`src/rtl/relu_pool_writer.sv`:
```
// relu_pool_writer
//   Consumes signed ReLU samples, clamps negatives to zero, max-pools
//   consecutive pairs within a row (an odd trailing sample passes alone),
//   quantizes by an arithmetic right shift with saturation, and queues the
//   results in a first-word-fall-through FIFO.
// Ports:
//   clk, rst                    clock, asynchronous active-high reset
//   in_valid/in_data/in_last    sample stream in; in_ready = FIFO not full
//   out_valid/out_data/out_last pooled stream out; out_ready pops the head
//   frame_done                  registered pulse the cycle after a last pop
module relu_pool_writer #(
  parameter int WIDTH = 32,
  parameter int OUT_W = 8,
  parameter int SHIFT = 8,
  parameter int DEPTH = 4
) (
  input  logic                    clk,
  input  logic                    rst,
  input  logic                    in_valid,
  input  logic signed [WIDTH-1:0] in_data,
  input  logic                    in_last,
  output logic                    in_ready,
  output logic                    out_valid,
  output logic [OUT_W-1:0]        out_data,
  output logic                    out_last,
  input  logic                    out_ready,
  output logic                    frame_done
);
  localparam int AW = $clog2(DEPTH);
  localparam logic ST_EMPTY = 1'b0;
  localparam logic ST_HELD  = 1'b1;

  logic             state_q, state_d;
  logic [WIDTH-1:0] held_q, held_d;
  logic [OUT_W-1:0] mem_data_q [DEPTH];
  logic             mem_last_q [DEPTH];
  logic [AW-1:0]    wr_ptr_q, rd_ptr_q;
  logic [AW:0]      count_q;
  logic             frame_done_q;

  logic             accept, pop, push, push_last;
  logic [WIDTH-1:0] clamped, pooled, push_val, shifted;
  logic [OUT_W-1:0] push_q8;

  assign in_ready  = (count_q != (AW+1)'(DEPTH));
  assign out_valid = (count_q != '0);
  assign out_data  = mem_data_q[rd_ptr_q];
  assign out_last  = mem_last_q[rd_ptr_q];
  assign frame_done = frame_done_q;

  assign accept = in_valid & in_ready;
  assign pop    = out_valid & out_ready;

  // Both operands of the max are already non-negative, so an unsigned
  // compare is correct.
  assign clamped = in_data[WIDTH-1] ? '0 : in_data;
  assign pooled  = (held_q > clamped) ? held_q : clamped;

  always_comb begin
    state_d   = state_q;
    held_d    = held_q;
    push      = 1'b0;
    push_val  = clamped;
    push_last = in_last;
    if (accept) begin
      if (state_q == ST_EMPTY) begin
        if (in_last) begin
          push = 1'b1;
        end else begin
          held_d  = clamped;
          state_d = ST_HELD;
        end
      end else begin
        push     = 1'b1;
        push_val = pooled;
        state_d  = ST_EMPTY;
      end
    end
  end

  // push_val is non-negative, so a logical shift equals the arithmetic one;
  // any set bit above OUT_W means the value exceeds the output range.
  assign shifted = push_val >> SHIFT;
  assign push_q8 = (|shifted[WIDTH-1:OUT_W]) ? '1 : shifted[OUT_W-1:0];

  always_ff @(posedge clk or posedge rst) begin
    if (rst) begin
      state_q      <= ST_EMPTY;
      held_q       <= '0;
      wr_ptr_q     <= '0;
      rd_ptr_q     <= '0;
      count_q      <= '0;
      frame_done_q <= 1'b0;
      for (int i = 0; i < DEPTH; i++) begin
        mem_data_q[i] <= '0;
        mem_last_q[i] <= 1'b0;
      end
    end else begin
      state_q      <= state_d;
      held_q       <= held_d;
      frame_done_q <= pop & mem_last_q[rd_ptr_q];
      if (push) begin
        mem_data_q[wr_ptr_q] <= push_q8;
        mem_last_q[wr_ptr_q] <= push_last;
        wr_ptr_q             <= wr_ptr_q + AW'(1);
      end
      if (pop) rd_ptr_q <= rd_ptr_q + AW'(1);
      count_q <= count_q + (AW+1)'(push) - (AW+1)'(pop);
    end
  end
endmodule

```
`config.mk`:
```
export PLATFORM = asap7
export DESIGN_NAME = relu_pool_writer
export DESIGN_NICKNAME = d
export VERILOG_FILES = /design/src/rtl/relu_pool_writer.sv
export SDC_FILE = /design/constraint.sdc
export NUM_CORES = 1
export LEC_CHECK = 0
export BUFFER_PORTS_ARGS = -buffer_cell BUFx3_ASAP7_75t_R
export CORE_MARGIN = 1.2
export CORE_UTILIZATION = 28
export CORNER = BC
export CTS_CLUSTER_DIAMETER = 10
export DETAILED_ROUTE_END_ITERATION = 6
export HOLD_SLACK_MARGIN = 15.0
export PLACE_DENSITY = 0.51
export REMOVE_ABC_BUFFERS = 1
export SLEW_MARGIN = 20
export SYNTH_ARGS = -nofsm -noshare
export SYNTH_HDL_FRONTEND = slang
export SYNTH_SLANG_ARGS = --single-unit
```
`constraint.sdc`:
```
# times in ps, capacitances in fF
create_clock -name clk -period 410 [get_ports clk]
set_input_delay 82 -clock clk [delete_from_list [all_inputs] [get_ports clk]]
set_output_delay 82 -clock clk [all_outputs]
set_load 10 [all_outputs]
```
`asap7_excerpts/config.mk`:
```
# From asap7/config.mk (excerpt)
# The design's config.mk overrides what is set with ?=.
export DONT_USE_CELLS          = *x1p*_ASAP7* *xp*_ASAP7*
export DONT_USE_CELLS          += SDF* ICG*
export IO_PLACER_H             ?= M4
export IO_PLACER_V             ?= M5
export PLACE_DENSITY ?= 0.60
export MIN_ROUTING_LAYER       ?= M2
export MIN_CLK_ROUTING_LAYER   ?= M4
export MAX_ROUTING_LAYER       ?= M7
```
`asap7_excerpts/tech.lef`:
```
# From asap7/lef/asap7_tech_1x_201209.lef (excerpt)
LAYER M1
  TYPE ROUTING ;
  DIRECTION VERTICAL ;
  PITCH 0.036 ;
  WIDTH 0.018 ;
END M1
LAYER M2
  TYPE ROUTING ;
  DIRECTION HORIZONTAL ;
  WIDTH 0.018 ;
  PITCH 0.045 0.036 ;
END M2
LAYER M3
  TYPE ROUTING ;
  DIRECTION VERTICAL ;
  PITCH 0.036 ;
  WIDTH 0.018 ;
END M3
LAYER M4
  TYPE ROUTING ;
  DIRECTION HORIZONTAL ;
  PITCH 0.048 ;
  WIDTH 0.024 ;
END M4
LAYER M5
  TYPE ROUTING ;
  DIRECTION VERTICAL ;
  PITCH 0.048 ;
  WIDTH 0.024 ;
END M5
LAYER M6
  TYPE ROUTING ;
  DIRECTION HORIZONTAL ;
  PITCH 0.064 ;
  WIDTH 0.032 ;
END M6
LAYER M7
  TYPE ROUTING ;
  DIRECTION VERTICAL ;
  PITCH 0.064 ;
  WIDTH 0.032 ;
  TYPE ROUTING ;
  DIRECTION VERTICAL ;
END M7
# From asap7/lef/asap7sc7p5t_28_R_1x_220121a.lef (excerpt)
SITE asap7sc7p5t
  CLASS CORE ;
  SIZE 0.054 BY 0.270 ;
END asap7sc7p5t
```
`asap7_excerpts/setRC.tcl`:
```
# From asap7/setRC.tcl (excerpt)
# Resistance in kohm and capacitance in fF, per um of wire. Final timing uses extracted values instead.
set_layer_rc -layer M2 -resistance 4.62311E-02 -capacitance 1.84542E-01
set_layer_rc -layer M3 -resistance 3.63251E-02 -capacitance 1.53955E-01
set_layer_rc -layer M4 -resistance 2.03083E-02 -capacitance 1.89434E-01
set_layer_rc -layer M5 -resistance 1.93005E-02 -capacitance 1.71593E-01
set_layer_rc -layer M6 -resistance 1.18619E-02 -capacitance 1.76146E-01
set_layer_rc -layer M7 -resistance 1.25311E-02 -capacitance 1.47030E-01
set_wire_rc -signal -resistance 3.23151E-02 -capacitance 1.73323E-01
set_wire_rc -clock -resistance 5.13971E-02 -capacitance 1.44549E-01
```
`asap7_excerpts/cells.lib`:
```
/* Excerpt of the cell library that the flow read, with its values unchanged. It holds, for a
   selection of cell families, the type with the most total area after synthesis of run 1. It also
   covers part of the worst setup path after layout of run 1. Delay tables are given for some arcs
   of that path. Where several tables fit an arc's edges, the slowest sets its delay; tables that
   set no delay on this path are left out. Further tables are examples, with their first few index
   points only. Units and nominal conditions, the same in each file, are given once. Everything else
   is left out. */
/* asap7/lib/NLDM/asap7sc7p5t_AO_RVT_FF_nldm_211120.lib.gz */
library (asap7sc7p5t_AO_RVT_FF_nldm_211120) {
  delay_model : table_lookup;
  capacitive_load_unit (1,ff);
  leakage_power_unit : "1pW";
  time_unit : "1ps";
  voltage_unit : "1V";
  input_threshold_pct_fall : 50;
  input_threshold_pct_rise : 50;
  nom_temperature : 0;
  nom_voltage : 0.77;
  output_threshold_pct_fall : 50;
  output_threshold_pct_rise : 50;
  slew_lower_threshold_pct_fall : 10;
  slew_lower_threshold_pct_rise : 10;
  slew_upper_threshold_pct_fall : 90;
  slew_upper_threshold_pct_rise : 90;
  operating_conditions (PVT_0P77V_0C) {
    process : 1;
    temperature : 0;
    voltage : 0.77;
  }
  lu_table_template (delay_template_7x7_x1) {
    variable_1 : input_net_transition;
    variable_2 : total_output_net_capacitance;
  }
  power_lut_template (power_template_7x7_x1) {
    variable_1 : input_transition_time;
    variable_2 : total_output_net_capacitance;
  }
  cell (AO21x1_ASAP7_75t_R) {
    area : 0.08748;
    pin (Y) {
      direction : output;
      function : "(A1 * A2) + (B)";
      timing () {
        related_pin : "B";
        timing_sense : positive_unate;
        timing_type : combinational;
        when : "(!A1 * A2)";
        cell_fall (delay_template_7x7_x1) {
          index_1 ("5, 10, 20, 40, 80, 160, 320");
          index_2 ("0.72, 1.44, 2.88, 5.76, 11.52, 23.04, 46.08");
          values ( \
            "14.9859, 17.1689, 20.9613, 27.8794, 41.2786, 67.9014, 121.083", \
            "16.1007, 18.2854, 22.0666, 28.9953, 42.4014, 69.0261, 122.209", \
            "18.1893, 20.3957, 24.1997, 31.1317, 44.5267, 71.1549, 124.335", \
            "21.4145, 23.7052, 27.5874, 34.5734, 48.0512, 74.688, 127.859", \
            "26.231, 28.6314, 32.6428, 39.769, 53.2913, 80.0352, 133.199", \
            "33.7709, 36.3984, 40.5847, 47.8101, 61.3779, 88.0961, 141.433", \
            "45.2899, 48.1824, 52.787, 60.49, 74.245, 101.124, 154.347" \
          );
        }
      }
    }
    pin (A1) {
      direction : input;
      capacitance : 0.620008;
    }
    pin (A2) {
      direction : input;
      capacitance : 0.634173;
    }
    pin (B) {
      direction : input;
      capacitance : 0.634463;
    }
  }
  cell (AO31x2_ASAP7_75t_R) {
    area : 0.23328;
    leakage_power () {
      value : 141.733;
    }
    pin (Y) {
      direction : output;
      function : "(A1 * A2 * A3) + (B)";
      internal_power () {
        related_pin : "B";
        when : "(!A1 * !A2 * !A3)";
        rise_power (power_template_7x7_x1) {
          index_1 ("5, 10");
          index_2 ("1.44, 2.88, 5.76");
          values ( \
            "0.177666, 0.188503, 0.199898", \
            "0.165743, 0.174831, 0.186304" \
          );
        }
      }
    }
    pin (A1) {
      direction : input;
      capacitance : 1.23661;
    }
    pin (A2) {
      direction : input;
      capacitance : 1.15767;
    }
    pin (A3) {
      direction : input;
      capacitance : 1.1476;
    }
    pin (B) {
      direction : input;
      capacitance : 0.995971;
    }
  }
}
/* asap7/lib/NLDM/asap7sc7p5t_INVBUF_RVT_FF_nldm_220122.lib.gz */
library (asap7sc7p5t_INVBUF_RVT_FF_nldm_211120) {
  lu_table_template (delay_template_7x7_x1) {
    variable_1 : input_net_transition;
    variable_2 : total_output_net_capacitance;
  }
  cell (BUFx3_ASAP7_75t_R) {
    area : 0.08748;
    pin (Y) {
      direction : output;
      function : "A";
      timing () {
        related_pin : "A";
        timing_sense : positive_unate;
        timing_type : combinational;
        cell_fall (delay_template_7x7_x1) {
          index_1 ("5, 10, 20, 40, 80, 160, 320");
          index_2 ("1.44, 2.88, 5.76, 11.52, 23.04, 46.08, 92.16");
          values ( \
            "12.1753, 13.7857, 16.5021, 21.2998, 30.376, 48.2728, 83.9723", \
            "13.7892, 15.4008, 18.1104, 22.91, 31.9999, 49.9048, 85.5989", \
            "16.8735, 18.4813, 21.196, 26.0084, 35.091, 52.977, 88.6855", \
            "21.4569, 23.1935, 26.0286, 30.9357, 40.0614, 57.9568, 93.6266", \
            "27.9178, 29.7985, 32.795, 37.8172, 47.0131, 64.9496, 100.498", \
            "36.7644, 38.8452, 42.1467, 47.4446, 56.6964, 74.5096, 110.114", \
            "49.6091, 51.953, 55.6697, 61.3955, 71.0156, 88.8578, 124.479" \
          );
        }
      }
    }
    pin (A) {
      direction : input;
      capacitance : 0.693513;
    }
  }
}
/* asap7/lib/NLDM/asap7sc7p5t_OA_RVT_FF_nldm_211120.lib.gz */
library (asap7sc7p5t_OA_RVT_FF_nldm_211120) {
  lu_table_template (delay_template_7x7_x1) {
    variable_1 : input_net_transition;
    variable_2 : total_output_net_capacitance;
  }
  cell (OA211x2_ASAP7_75t_R) {
    area : 0.11664;
    pin (Y) {
      direction : output;
      function : "(A1 * B * C) + (A2 * B * C)";
      timing () {
        related_pin : "C";
        timing_sense : positive_unate;
        timing_type : combinational;
        when : "(A1 * A2 * B)";
        cell_fall (delay_template_7x7_x1) {
          index_1 ("5, 10, 20, 40, 80, 160, 320");
          index_2 ("1.44, 2.88, 5.76, 11.52, 23.04, 46.08, 92.16");
          values ( \
            "27.1437, 30.0481, 34.6625, 42.3958, 56.3538, 83.3534, 137.074", \
            "28.6706, 31.5883, 36.2155, 43.9349, 57.895, 84.929, 138.605", \
            "31.9513, 34.8739, 39.486, 47.2416, 61.2327, 88.2592, 141.959", \
            "39.046, 41.9706, 46.5695, 54.2892, 68.2576, 95.2904, 148.977", \
            "51.105, 54.2167, 59.0118, 66.8086, 80.8461, 107.709, 161.442", \
            "68.6112, 72.0345, 77.2663, 85.5249, 99.8177, 126.838, 180.398", \
            "94.7547, 98.6063, 104.514, 113.382, 128.08, 155.176, 208.584" \
          );
        }
      }
    }
    pin (A1) {
      direction : input;
      capacitance : 0.541166;
    }
    pin (A2) {
      direction : input;
      capacitance : 0.570419;
    }
    pin (B) {
      direction : input;
      capacitance : 0.437017;
    }
    pin (C) {
      direction : input;
      capacitance : 0.447261;
    }
  }
}
/* asap7/lib/NLDM/asap7sc7p5t_SIMPLE_RVT_FF_nldm_211120.lib.gz */
library (asap7sc7p5t_SIMPLE_RVT_FF_nldm_250407) {
  cell (AND2x2_ASAP7_75t_R) {
    area : 0.08748;
    cell_leakage_power : 91.3895;
    leakage_power () {
      value : 91.3895;
    }
    pin (Y) {
      direction : output;
      function : "(A * B)";
    }
    pin (A) {
      direction : input;
      capacitance : 0.565527;
    }
    pin (B) {
      direction : input;
      capacitance : 0.577011;
    }
  }
  cell (NOR2x1_ASAP7_75t_R) {
    area : 0.08748;
    cell_leakage_power : 45.8729;
    leakage_power () {
      value : 45.8729;
    }
    pin (Y) {
      direction : output;
      function : "(!A * !B)";
    }
    pin (A) {
      direction : input;
      capacitance : 1.08944;
    }
    pin (B) {
      direction : input;
      capacitance : 1.10419;
    }
  }
}
/* asap7/lib/NLDM/asap7sc7p5t_SEQ_RVT_FF_nldm_220123.lib */
library (asap7sc7p5t_SEQ_RVT_FF_nldm_220123) {
  power_lut_template (passive_power_template_7x1) {
    variable_1 : input_transition_time;
  }
  cell (DFFASRHQNx1_ASAP7_75t_R) {
    area : 0.37908;
    leakage_power () {
      value : 190.671;
    }
    pin (QN) {
      direction : output;
      function : "IQN";
    }
    pin (CLK) {
      direction : input;
      capacitance : 0.503152;
      internal_power () {
        when : "(!D * !RESETN * !SETN * !QN)";
        rise_power (passive_power_template_7x1) {
          index_1 ("5, 10");
          values ( \
            "0.3345, 0.32966" \
          );
        }
      }
    }
    pin (D) {
      direction : input;
      capacitance : 0.623429;
    }
    pin (RESETN) {
      direction : input;
      capacitance : 0.802909;
    }
    pin (SETN) {
      direction : input;
      capacitance : 1.16446;
    }
    ff (IQN,IQNN) {
      clear : "!SETN";
      clocked_on : "CLK";
      next_state : "!D";
      preset : "!RESETN";
    }
  }
}
```
### After elaboration in Yosys (flattened, before gate mapping)

Index checks and enable logic that the tools add are counted.

* word-level logic and storage cells: 56
* register bits: 77
* bits of input ports: 37

* multiplexer cells: 22
* $lt $le $gt $ge: 4
* eq/ne operators: 1
* bitwise logic cells: 7
* reduce and logical (&&, ||, !) cells: 4
* add/subtract/negate cells: 4

Operators with widths (number)
* 32-bit two-way mux: 3
* 32-bit bitwise mux: 1
* 32-bit by 31-bit greater-than comparator with 1-bit output: 1
* 8-bit two-way mux: 4
* 31-bit two-way mux: 1
* 8-bit binary-select mux with 2-bit select: 1
* 8-bit demux with 2-bit select: 1
* 16-bit OR reduction: 1
* 1-bit two-way mux: 8
* 3-bit >= comparator, second input constant: 2
* 2-bit NOT with 3-bit output: 2
* 2-bit by 1-bit adder with 2-bit output, second input constant: 2
* 4-bit bitwise mux: 1
* 3-bit by 1-bit adder with 3-bit output: 1
* 1-bit bitwise AND: 3
* 3-bit by 1-bit less-than comparator with 1-bit output, second input constant: 1
* 3-bit inequality test, second input constant: 1
* 3-bit AND reduction: 1
* 3-bit nonzero test: 1
* 3-bit by 1-bit subtractor with 3-bit output: 1
* 1-bit binary-select mux with 2-bit select: 1
* 1-bit demux with 2-bit select: 1
* 1-bit NOT: 2
* 1-bit logical AND: 1

### Logic depth before layout (Yosys ltp)

Gate-level depths: netlist of run 1.

* depth in word-level cells: 8
* mapped depth: 12
* mapped depth without buffers: 9

### Worst setup path after synthesis of run 1

Ideal clock, no wire load.

* path kind: input -> register
* from: input in_data[31]
* to: register mem_data_q[13] (netlist bit)
* cell stages on the path: 12
* data required time: 395.3 ps
* data arrival time: 312.9 ps
* setup slack: 82.3 ps
* path through: BUFx6f -> INVx5 -> BUFx6f -> AND4x1 -> AO221x1 -> AND3x1 -> AND3x1 -> AND3x1 -> AO221x1 -> AO221x1 -> BUFx2 -> AO31x2

* cells in the longest elaborated chain, start to end: 8

RTL lines
* from (decl): line 20 `input logic signed [WIDTH-1:0] in_data,`
* 31-bit two-way mux *: line 56 `assign clamped = in_data[WIDTH-1] ? '0 : in_data;`
* 32-bit by 31-bit greater-than comparator with 1-bit output: line 57 `assign pooled = (held_q > clamped) ? held_q : clamped;`
* 32-bit two-way mux: line 57
* 32-bit two-way mux: line 66 `if (state_q == ST_EMPTY) begin`
* 32-bit two-way mux *: line 65 `if (accept) begin`
* 16-bit OR reduction: line 84 `assign push_q8 = (|shifted[WIDTH-1:OUT_W]) ? '1 : shifted[OUT_W-1:0];`
* 8-bit two-way mux *: line 84
* 32-bit bitwise mux *: line 103 `mem_data_q[wr_ptr_q] <= push_q8;`
* to (signal, indexed assignment): line 103
* to (decl): line 35 `logic [OUT_W-1:0] mem_data_q [DEPTH];`

Mark *: on every way between the ends. The rest lies on a longest branch, timed or not.
A chain may end at the register's enable or synchronous reset.

### Worst setup path in the final report of run 1

* from: register rd_ptr_q[1]
* to: output out_last

* cells in the longest elaborated chain, start to end: 4

RTL lines
* from (decl): line 37 `logic [AW-1:0] wr_ptr_q, rd_ptr_q;`
* from (signal assigned): line 107 `if (pop) rd_ptr_q <= rd_ptr_q + AW'(1);`
* 2-bit NOT with 3-bit output (implied by the code): line 48 `assign out_last = mem_last_q[rd_ptr_q];`
* 1-bit binary-select mux with 2-bit select: line 48
* 1-bit two-way mux (implied by the code) (2 in series): line 48
* to (decl): line 25 `output logic out_last,`

Every way passes these cells. The select of a mux whose other input is x is not followed.

### The excerpt's cells in the synthesized netlist of run 1

Instances and area
* DFFASRHQNx1: number 76, area 28.810 um2
* AO31x2: number 32, area 7.465 um2
* AO21x1: number 51, area 4.461 um2
* NOR2x1: number 47, area 4.112 um2
* AND2x2: number 37, area 3.237 um2
* OA211x2: number 19, area 2.216 um2
* BUFx3: number 2, area 0.175 um2
* types not in the excerpt (37): number 302, area 29.043 um2
* total: number 566, area 79.519 um2

### Slew, load and delay along the final worst setup path of run 1

Loads are pin plus wire capacitance. Wire resistance can move a delay away from a plain table lookup.

* path kind: register -> output
* clock arrival at the launching flip-flop: 50.1 ps

Arcs
* DFFASRHQNx1: pins CLK -> QN, edge in and out rise -> rise, wire delay to the input 0.0 ps, input transition 22.9 ps, fanout 11, load capacitance 10.89 fF, arc delay 74.5 ps, arrival at the output 124.7 ps
* INVx1: pins A -> Y, edge in and out rise -> fall, wire delay to the input 2.3 ps, input transition 76.8 ps, fanout 9, load capacitance 6.97 fF, arc delay 38.2 ps, arrival at the output 165.1 ps
* OA211x2: pins C -> Y, edge in and out fall -> fall, wire delay to the input 1.1 ps, input transition 52.0 ps, fanout 1, load capacitance 0.78 fF, arc delay 41.3 ps, arrival at the output 207.5 ps
* AO21x1: pins B -> Y, edge in and out fall -> fall, wire delay to the input 0.1 ps, input transition 10.2 ps, fanout 2, load capacitance 1.47 fF, arc delay 18.4 ps, arrival at the output 225.9 ps
* BUFx3: pins A -> Y, edge in and out fall -> fall, wire delay to the input 0.1 ps, input transition 12.1 ps, fanout 1, load capacitance 10.27 fF, arc delay 21.8 ps, arrival at the output 247.8 ps

* data arrival time: 248.9 ps
* data required time: 328.0 ps
* setup slack: 79.1 ps

==> results.cfg, run 1 <==
[yosys]
ys_top_cells_by_area = DFFASRHQNx1 36%, AO31x2 9.4%, AO21x1 5.6%
synth-seq-cells = 76
syn_area_um2 = 79.5
ys_types = 44
syn_area_per_cell_um2 = 0.140
synth-async-reset-ratio_pct = 100
synth_cells = 566
yosysTopAreaCellShare_pct = 36.2
ys.flop_type = DFFASRHQNx1
yosysSeqAreaShare_pct = 36.2
ys_warn_count = 1
synth_top_cell_by_area = DFFASRHQNx1

[timing]
finalSetupViolCount = 0
period_minus_slack_ps = 331
tightest_slew_ps = 179
slew_headroom_pct = 44.1
fin_skew_ps = 4.44
slew_viol_final = 0
rsz0062_at_grt = no
clock.fmax_mhz = 3020
finalCritPeriodShare_pct = 80.7
final_hold_viol_count = 0
fin_tns_setup_ps = 0

[power]
p_leak_nw = 42.7
power_density_nw_per_um2 = 20900
seq_power_share_pct = 33.4
p_total_mw = 1.87
clock_power_share_pct = 10.0
p_switching_uw = 828
cellInternalPower_mw = 1.05
swShare_pct = 44.2
vdd_drop_max_uv = 3570
combinationalPowerShare_pct = 56.6

[floorplanning]
fp-row-count = 61
die_h_um = 19.3
coreArea_um2 = 277
dieArea_um2 = 371
io-pin-count = 49
start_util_pct = 28.7
die_x_um = 19.3

[cts]
cts_resized = 0
cts_made_buffers = 9
cts.hold.buffers_added = 0
root_buffer = BUFx4
cts_setup_buffers = 0
cts_tree = done
clk_pin_slew_worst_paths_ps = 23
clock_latency_ps = 50
htreeDepth = 3
clk_path_buf_depth = 2
cts_sinks = 76

[hold_path]
hold_path_class = primary input to flip-flop

[routing]
drt-initial-drc-count = 141
wl_um = 1730
drcViolationCount = 0
routed_via_density = 7.02
drtAntennaViolNets = 0
drt_pre_antenna_iters = 4
wl_per_cell_um = 2.19
route.vias.total = 5561

[global_routing]
busiest_layer = M2
grt_pass1_wl_um = 2700
grt_overflow = 0
grt_max_degree = 63
grt_pass1_vias = 5076
grt_usage_pct = 5.73
use_m4_pct = 1.58
use_m2_pct = 13.4
grt_use_m3_pct = 11.6

[cells_and_area]
area_delta_synth_final_pct = 13.0
diodes = 0
drive_gt1_share_pct = 32.4
nets = 703
finish.utilization_pct = 32.5

[flow_run]
cap_violations = 0

[setup_path]
start_kind = flip-flop
cp_max_fo = 11
crit_type = flip-flop to output port
required_ps = 328
end_kind = output port
crit_arrival_ps = 249

[place]
port_buffers = 48
routabilityCongestion = 0.535
dpl.hpwl_um = 1240

[outcome]
status = completed
-- final cells by class --
cell class	count	area, um^2
clock buffers	9	0.919
clock inverters	7	1.12
inverters	58	2.61
fillers	1296	187
multi-input cells	392	45.0
flip-flops and latches	76	28.8
tie cells	76	3.32
repair buffers	52	4.55
well taps	122	3.56
-- power groups by stage --
stage | clock, mW | combinational, mW | sequential, mW
floorplan | 0 | 0.891 | 0.631
global placement | 0 | 1.06 | 0.633
detailed placement | 0 | 1.06 | 0.636
CTS | 0.192 | 1.07 | 0.628
global route | 0.200 | 1.11 | 0.638
finish | 0.188 | 1.06 | 0.626
-- metal layers --
layer	routed length, um	vias up
M6	0	0
M1	-	2096
M2	734	3210
M3	866	228
M5	38	0
M7	0	-
M4	95	27
-- cell usage after synthesis, drive strengths merged (2+ instances only) --
library cell   n
OR4           12
XOR2           7
AOI22          2
AO21          51
NOR3           2
OR3           15
NAND2         29
AO221         14
AOI21          5
OAI21         20
AO31          32
OA21          14
AO22           2
NOR2          47
BUF           39
AND4           6
OR5            4
OAI22          5
OA211         19
AOI221         2
INV           58
AND5           3
OR2           17
DFFASRHQN     76
MAJ            4
AND2          37
AND3          26
XNOR2         10
-- logic make-up (layout without fill, tap and decap cells) --
logic type      after synthesis  after routing  share of synthesized area, %
simple gates                199            199                          23.2
compound gates              171            171                          29.0
buf+inv                      97            126                          7.15
flops                        76             76                          36.2
xor+xnor                     17             17                          3.45
fa+ha+maj                     5              5                         0.917
other cells                   1             76                        0.0550
-- worst paths after layout --
kind | start | end | slack [ps] | cells past startpoint
worst max-delay path | rd_ptr_q[1] | out_last | 79 | 4
worst min-delay path | in_data[12] | held_q[12] | 46 | 3
worst max register to register | held_q[15] | mem_data_q[23] | 87 | 9
worst min register to register | mem_last_q[0] | mem_last_q[0] | 50 | 2
max in group asynchronous | rst | held_q[6] | 264 | 3
min in group asynchronous | rst | mem_data_q[10] | 70 | 2
-- sequential cells by signal, indices dropped and copies added, names as in the netlist --
| signal | flops |
|---|---|
| mem_data_q | 32 |
| wr_ptr_q | 2 |
| state_q | 1 |
| frame_done | 1 |
| held_q | 31 |
| count_q | 3 |
| rd_ptr_q | 2 |
| mem_last_q | 4 |
-- critical path: stages, from the launching register on --
cell	delay, ps
DFFASRHQNx1	75
INVx1	38
OA211x2	41
AO21x1	18
BUFx3	22
-- metrics by stage --
stage / hold WS (ps) / cell area (um^2) / setup WS [ps] / cells
CTS: 44.5 / 89.9 / 74.4 / 792
floorplan: 47.3 / 79.7 / 88.6 / 602
detailed placement: 49.5 / 87.8 / 46.4 / 776
global route: 43.7 / 89.9 / 64.4 / 792
finish: 46.1 / 89.9 / 79.1 / 792
global placement: 49.3 / 87.8 / 50.1 / 776
-- placed cells by master (no fill, tap or decap), types with 6 or more instances in the layout --
cell type    instances
DFFASRHQNx1         76
TIEHIx1             76
INVx1               56
BUFx3               52
AO21x1              51
NOR2x1              47
AND2x2              37
AO31x2              32
NAND2x1             29
AND3x1              26
OAI21x1             20
OA211x2             19
OR2x2               17
OA21x2              14
AO221x1             14
OR3x1               14
OR4x1               12
XNOR2x2              9
BUFx4                9
XOR2x2               7
AND4x1               6
No activity file was read; power rests on OpenSTA's default activity.
==> inputs of run 2 (changes only) <==
Clock period 410 ps to 340 ps, I/O delays scaled along.
==> run 2 against run 1 <==
Against the previous run:
- non-clock buffer count up 11
- routed wire length rose by 0.52%
- core utilization grew 0.34 points
- register-to-register slack worse by 51 ps
- clock skew down 0.37 ps
- sequential share of layout area decreased by 0.33 points
- global-route usage increased by 0.11 points
- via count is 0.97% higher
- flip-flop and latch count unchanged
- cell area rose by 1.0%
- worst hold slack got worse by 15 ps
- critical endpoint is now mem_data_q[23]
- largest cell class unchanged
- largest power group unchanged
==> results.cfg, run 2 (synthesis gave the netlist of run 1 again) <==
[cts]
root_buffer = BUFx4
cts_sinks = 76
cts_made_buffers = 9
clk_path_buf_depth = 2
cts_setup_buffers = 0
clk_pin_slew_worst_paths_ps = 21
htreeDepth = 3
cts_tree = done
cts.hold.buffers_added = 0
clock_latency_ps = 50
cts_resized = 0

[cells_and_area]
layout_common_cells = 76 x DFFASRHQNx1, 76 x TIEHIx1, 60 x BUFx3, 56 x INVx1, 51 x AO21x1
diodes = 0
drive_gt1_share_pct = 33.5
nets = 714
regMostFlops = mem_data_q
top_regs = mem_data_q: 32 flops, held_q: 31 flops, mem_last_q: 4 flops
area_delta_synth_final_pct = 14.2
largest_register_ffs = 32

[power]
power_density_nw_per_um2 = 25000
clock_power_share_pct = 10.0
p_leak_nw = 43.7
p_switching_mw = 1.00
swShare_pct = 44.1
seq_power_share_pct = 33.0
vdd_drop_max_uv = 4770
cellInternalPower_mw = 1.27
combinationalPowerShare_pct = 57.1

[setup_path]
crit_type = flip-flop to flip-flop
slowest_delay_ps = 55
crit_family = simple AND/OR/NAND/NOR gates
required_ps = 386
start_kind = flip-flop
crit_path_cell_trace = XNOR2x1 -> OR4x1 -> OA211x2 -> OR3x2 -> NOR2x1 -> AO221x1 -> AOI221x1 -> OR5x2 -> AO31x2
crit_arrival_ps = 350
crit_slowest_cell = OR5x2
cp_max_fo = 8
cp.buffers_inverters = 0
end_kind = flip-flop

[hold_path]
hold_path_class = primary input to flip-flop

[timing]
finalCritPeriodShare_pct = 89.4
slew_viol_final = 0
tightest_slew_ps = 154
period_minus_slack_ps = 304
slew_headroom_pct = 51.9
setup_ws_ps = 36.0
rsz0062_at_grt = no
fin_skew_ps = 4.06
final_hold_viol_count = 0
clock.fmax_mhz = 3290
finalSetupViolCount = 0
fin_tns_setup_ps = 0

[routing]
wl_m4_um = 99
drt_pre_antenna_iters = 4
wl_m2_um = 751
drt-initial-drc-count = 109
routed_via_density = 6.99
wl_um = 1740
wl_per_cell_um = 2.17
wl_m3_um = 847
route.vias.total = 5615
drtAntennaViolNets = 0
drcViolationCount = 0

[global_routing]
grt_overflow = 0
grt_max_degree = 44
grt_usage_pct = 5.83
grt_pass1_wl_um = 2770
grt_pass1_vias = 5331

[floorplanning]
die_h_um = 19.3
fp-row-count = 61
io-pin-count = 49
dieArea_um2 = 371
start_util_pct = 28.7
die_x_um = 19.3
coreArea_um2 = 277

[place]
port_buffers = 48
dpl.hpwl_um = 1280
routabilityCongestion = 0.544
dp_slack_ps = 1.60

[flow_run]
cap_violations = 0

[outcome]
status = completed
## run 2: cell count changes in the layout (fill, tap and decap cells not counted)
| cell | before | now |
|---|---|---|
| BUFx3 | 52 | 60 |
| BUFx6f | 0 | 3 |
| CKINVDCx5p33 | 1 | 0 |
| INVx4 | 2 | 1 |
| INVx5 | 3 | 5 |
## run 2: power by group through the flow
stage / Sequential [mW] / Clock (mW) / Combinational [mW]
after CTS: 0.749 / 0.231 / 1.30
after floorplan: 0.760 / 0 / 1.07
final: 0.749 / 0.227 / 1.30
after global routing: 0.761 / 0.242 / 1.36
after global placement: 0.755 / 0 / 1.29
after detailed placement: 0.759 / 0 / 1.30
## run 2: layout make-up
class                   count  area [um^2]
fillers                  1298          186
multi-input cells         392         45.0
flip-flops and latches     76         28.8
repair buffers             63         5.69
well taps                 122         3.56
tie cells                  76         3.32
inverters                  58         2.61
clock buffers               9        0.919
clock inverters             7        0.919
## run 2: worst paths after layout
check,start,to,slack [ps],cells past startpoint
max,held_q[15],mem_data_q[23],36,9
max in group asynchronous,rst,state_q,224,3
min in group asynchronous,rst,mem_data_q[2],47,2
max reg2reg,held_q[15],mem_data_q[23],36,9
min reg2reg,mem_last_q[0],mem_last_q[0],50,2
min,in_data[12],held_q[12],31,3
## run 2: metal layers
layer	track usage, %	up-vias	share of wire [%]
M1	-	2118	-
M2	13.9	3231	43
M3	11.6	233	49
M4	1.43	33	5.7
M5	1.58	0	2.6
M6	0	0	0
M7	0	-	0
## run 2: metrics by stage
stage                     cell area [um^2]  total power [mW]  utilization, %  instances  hold slack [ps]
after CTS                             90.8              2.28            32.8        803             29.2
after floorplan                       79.7              1.83               -        602             47.3
final                                 90.8              2.27            32.8        803             31.3
after global placement                89.0              2.05            32.2        787             49.0
after global routing                  90.8              2.36            32.8        803             28.5
after detailed placement              89.0              2.06            32.2        787             49.5
## run 2: tightest hold or removal path: stages
cell,delay (ps)
BUFx3,11
NAND2x1,8
OAI21x1,7
==> inputs of run 3 (changes only) <==
Settings changed: CORE_MARGIN 1.2 to 0.75, CTS_BUF_LIST from default to BUFx16f_ASAP7_75t_R, REMOVE_ABC_BUFFERS 1 to default.
==> run 3 against run 2 <==
Against the previous run:
- clock power is 88% higher
- core utilization is 0.33 points higher
- power rose by 9.2%
- die area decreased by 9.1%
- routed wire length shrank 2.7%
- clock-buffer cell count stayed put
- critical path type is now primary input to flip-flop
- critical endpoint is now mem_data_q[15]
==> results.cfg, run 3 (synthesis gave the netlist of run 1 again) <==
[cells_and_area]
largest_register_ffs = 32
area_delta_synth_final_pct = 17.2
layout_common_cells = 76 x DFFASRHQNx1, 76 x TIEHIx1, 59 x BUFx3, 56 x INVx1, 51 x AO21x1
fin_area_um2 = 93.2
stdcell_count = 806
drive_gt1_share_pct = 33.6
diodes = 0
finish.utilization_pct = 33.2
top_regs = mem_data_q: 32 flops, held_q: 31 flops, mem_last_q: 4 flops
nets = 715
regMostFlops = mem_data_q
fill_cells = 1288

[routing]
drt_pre_antenna_iters = 4
drcViolationCount = 0
routed_via_density = 6.99
wl_um = 1700
wl_per_cell_um = 2.10
drt-initial-drc-count = 156
drtAntennaViolNets = 0
route.vias.total = 5636

[cts]
cts_made_buffers = 9
clock_latency_ps = 38
clk_path_buf_depth = 2
clk_pin_slew_worst_paths_ps = 9
cts_resized = 0
cts_sinks = 76
root_buffer = BUFx16f
cts_setup_buffers = 0
cts_tree = done
cts.hold.buffers_added = 0
htreeDepth = 3

[floorplanning]
start_util_pct = 28.3
dieArea_um2 = 337
coreArea_um2 = 281
io-pin-count = 49
fp-row-count = 62
die_h_um = 18.4
die_x_um = 18.4

[global_routing]
grt_usage_pct = 6.30
grt_max_degree = 42
use_m4_pct = 1.33
grt_pass1_wl_um = 2740
use_m2_pct = 14.9
grt_overflow = 0
grt_pass1_vias = 5383
busiest_layer = M2
grt_use_m3_pct = 12.6

[timing]
period_minus_slack_ps = 311
finalSetupViolCount = 0
tightest_slew_ps = 147
slew_viol_final = 0
clock.fmax_mhz = 3220
holdWs_ps = 45.8
finalCritPeriodShare_pct = 91.4
rsz0062_at_grt = no
final_hold_viol_count = 0
slew_headroom_pct = 54.1
fin_skew_ps = 3.23

[setup_path]
crit_arrival_ps = 342
required_ps = 371
crit_type = primary input to flip-flop
start_kind = primary input
end_kind = flip-flop
cp_max_fo = 35

[place]
routabilityCongestion = 0.547
dpl.hpwl_um = 1270
placed_cell_area_um2 = 89.2
port_buffers = 48
dp.cells = 790

[hold_path]
hold_path_class = primary input to flip-flop

[power]
vdd_drop_max_uv = 5910
p_leak_nw = 46.2
power_density_nw_per_um2 = 26600
seq_power_share_pct = 30.6
swShare_pct = 41.3
clock_power_share_pct = 17.2
p_switching_mw = 1.03
cellInternalPower_mw = 1.46
combinationalPowerShare_pct = 52.2

[outcome]
status = completed

[flow_run]
cap_violations = 0
[run 3: worst paths after layout]
path / from / endpoint / slack [ps] / cells after the start
max: in_data[31] / mem_data_q[15] / 29 / 11
min: in_data[12] / held_q[12] / 46 / 3
max reg2reg: held_q[15] / mem_data_q[15] / 32 / 9
min reg2reg: mem_last_q[0] / mem_last_q[0] / 50 / 2
max in group asynchronous: rst / held_q[8] / 204 / 3
min in group asynchronous: rst / held_q[6] / 55 / 2
[run 3: power by group through the flow]
stage	combinational (mW)	clock [mW]	sequential, mW
final	1.29	0.427	0.760
after global routing	1.36	0.444	0.774
after CTS	1.30	0.432	0.761
after detailed placement	1.30	0	0.767
after global placement	1.29	0	0.763
after floorplan	1.16	0	0.717
[run 3: area by class of cell]
cell class                      count  area (um^2)  share of cell area (%)
Clock inverter                      7         1.09                    1.17
Timing Repair Buffer               64         5.89                    6.32
Inverter                           58         2.61                    2.80
Tap cell                          124         3.62                    3.88
Sequential cell                    76         28.8                    30.9
Multi-Input combinational cell    392         45.0                    48.3
Clock buffer                        9         2.89                    3.10
Tie cell                           76         3.32                    3.57
[run 3: critical path: stages]
cell,delay (ps)
BUFx3,13
INVx5,17
BUFx3,26
AND3x1,17
AO21x1,17
OR4x1,33
NOR2x1,9
AO221x1,23
AOI221x1,35
OR5x2,55
AO31x2,19
[run 3: metrics by stage]
stage,setup slack (ps),setup TNS (ps),total power [mW]
floorplan,26.3,0,1.88
global placement,-0.925,-2.53,2.05
detailed placement,-2.95,-19.7,2.07
CTS,34.1,0,2.50
global route,23.5,0,2.57
finish,29.3,0,2.48
[run 3: layer usage]
| metal | up-vias | wire length, um |
|---|---|---|
| M1 | 2120 | - |
| M2 | 3252 | 724 |
| M3 | 225 | 836 |
| M4 | 37 | 89 |
| M5 | 2 | 44 |
| M6 | 0 | 0 |
| M7 | - | 0 |
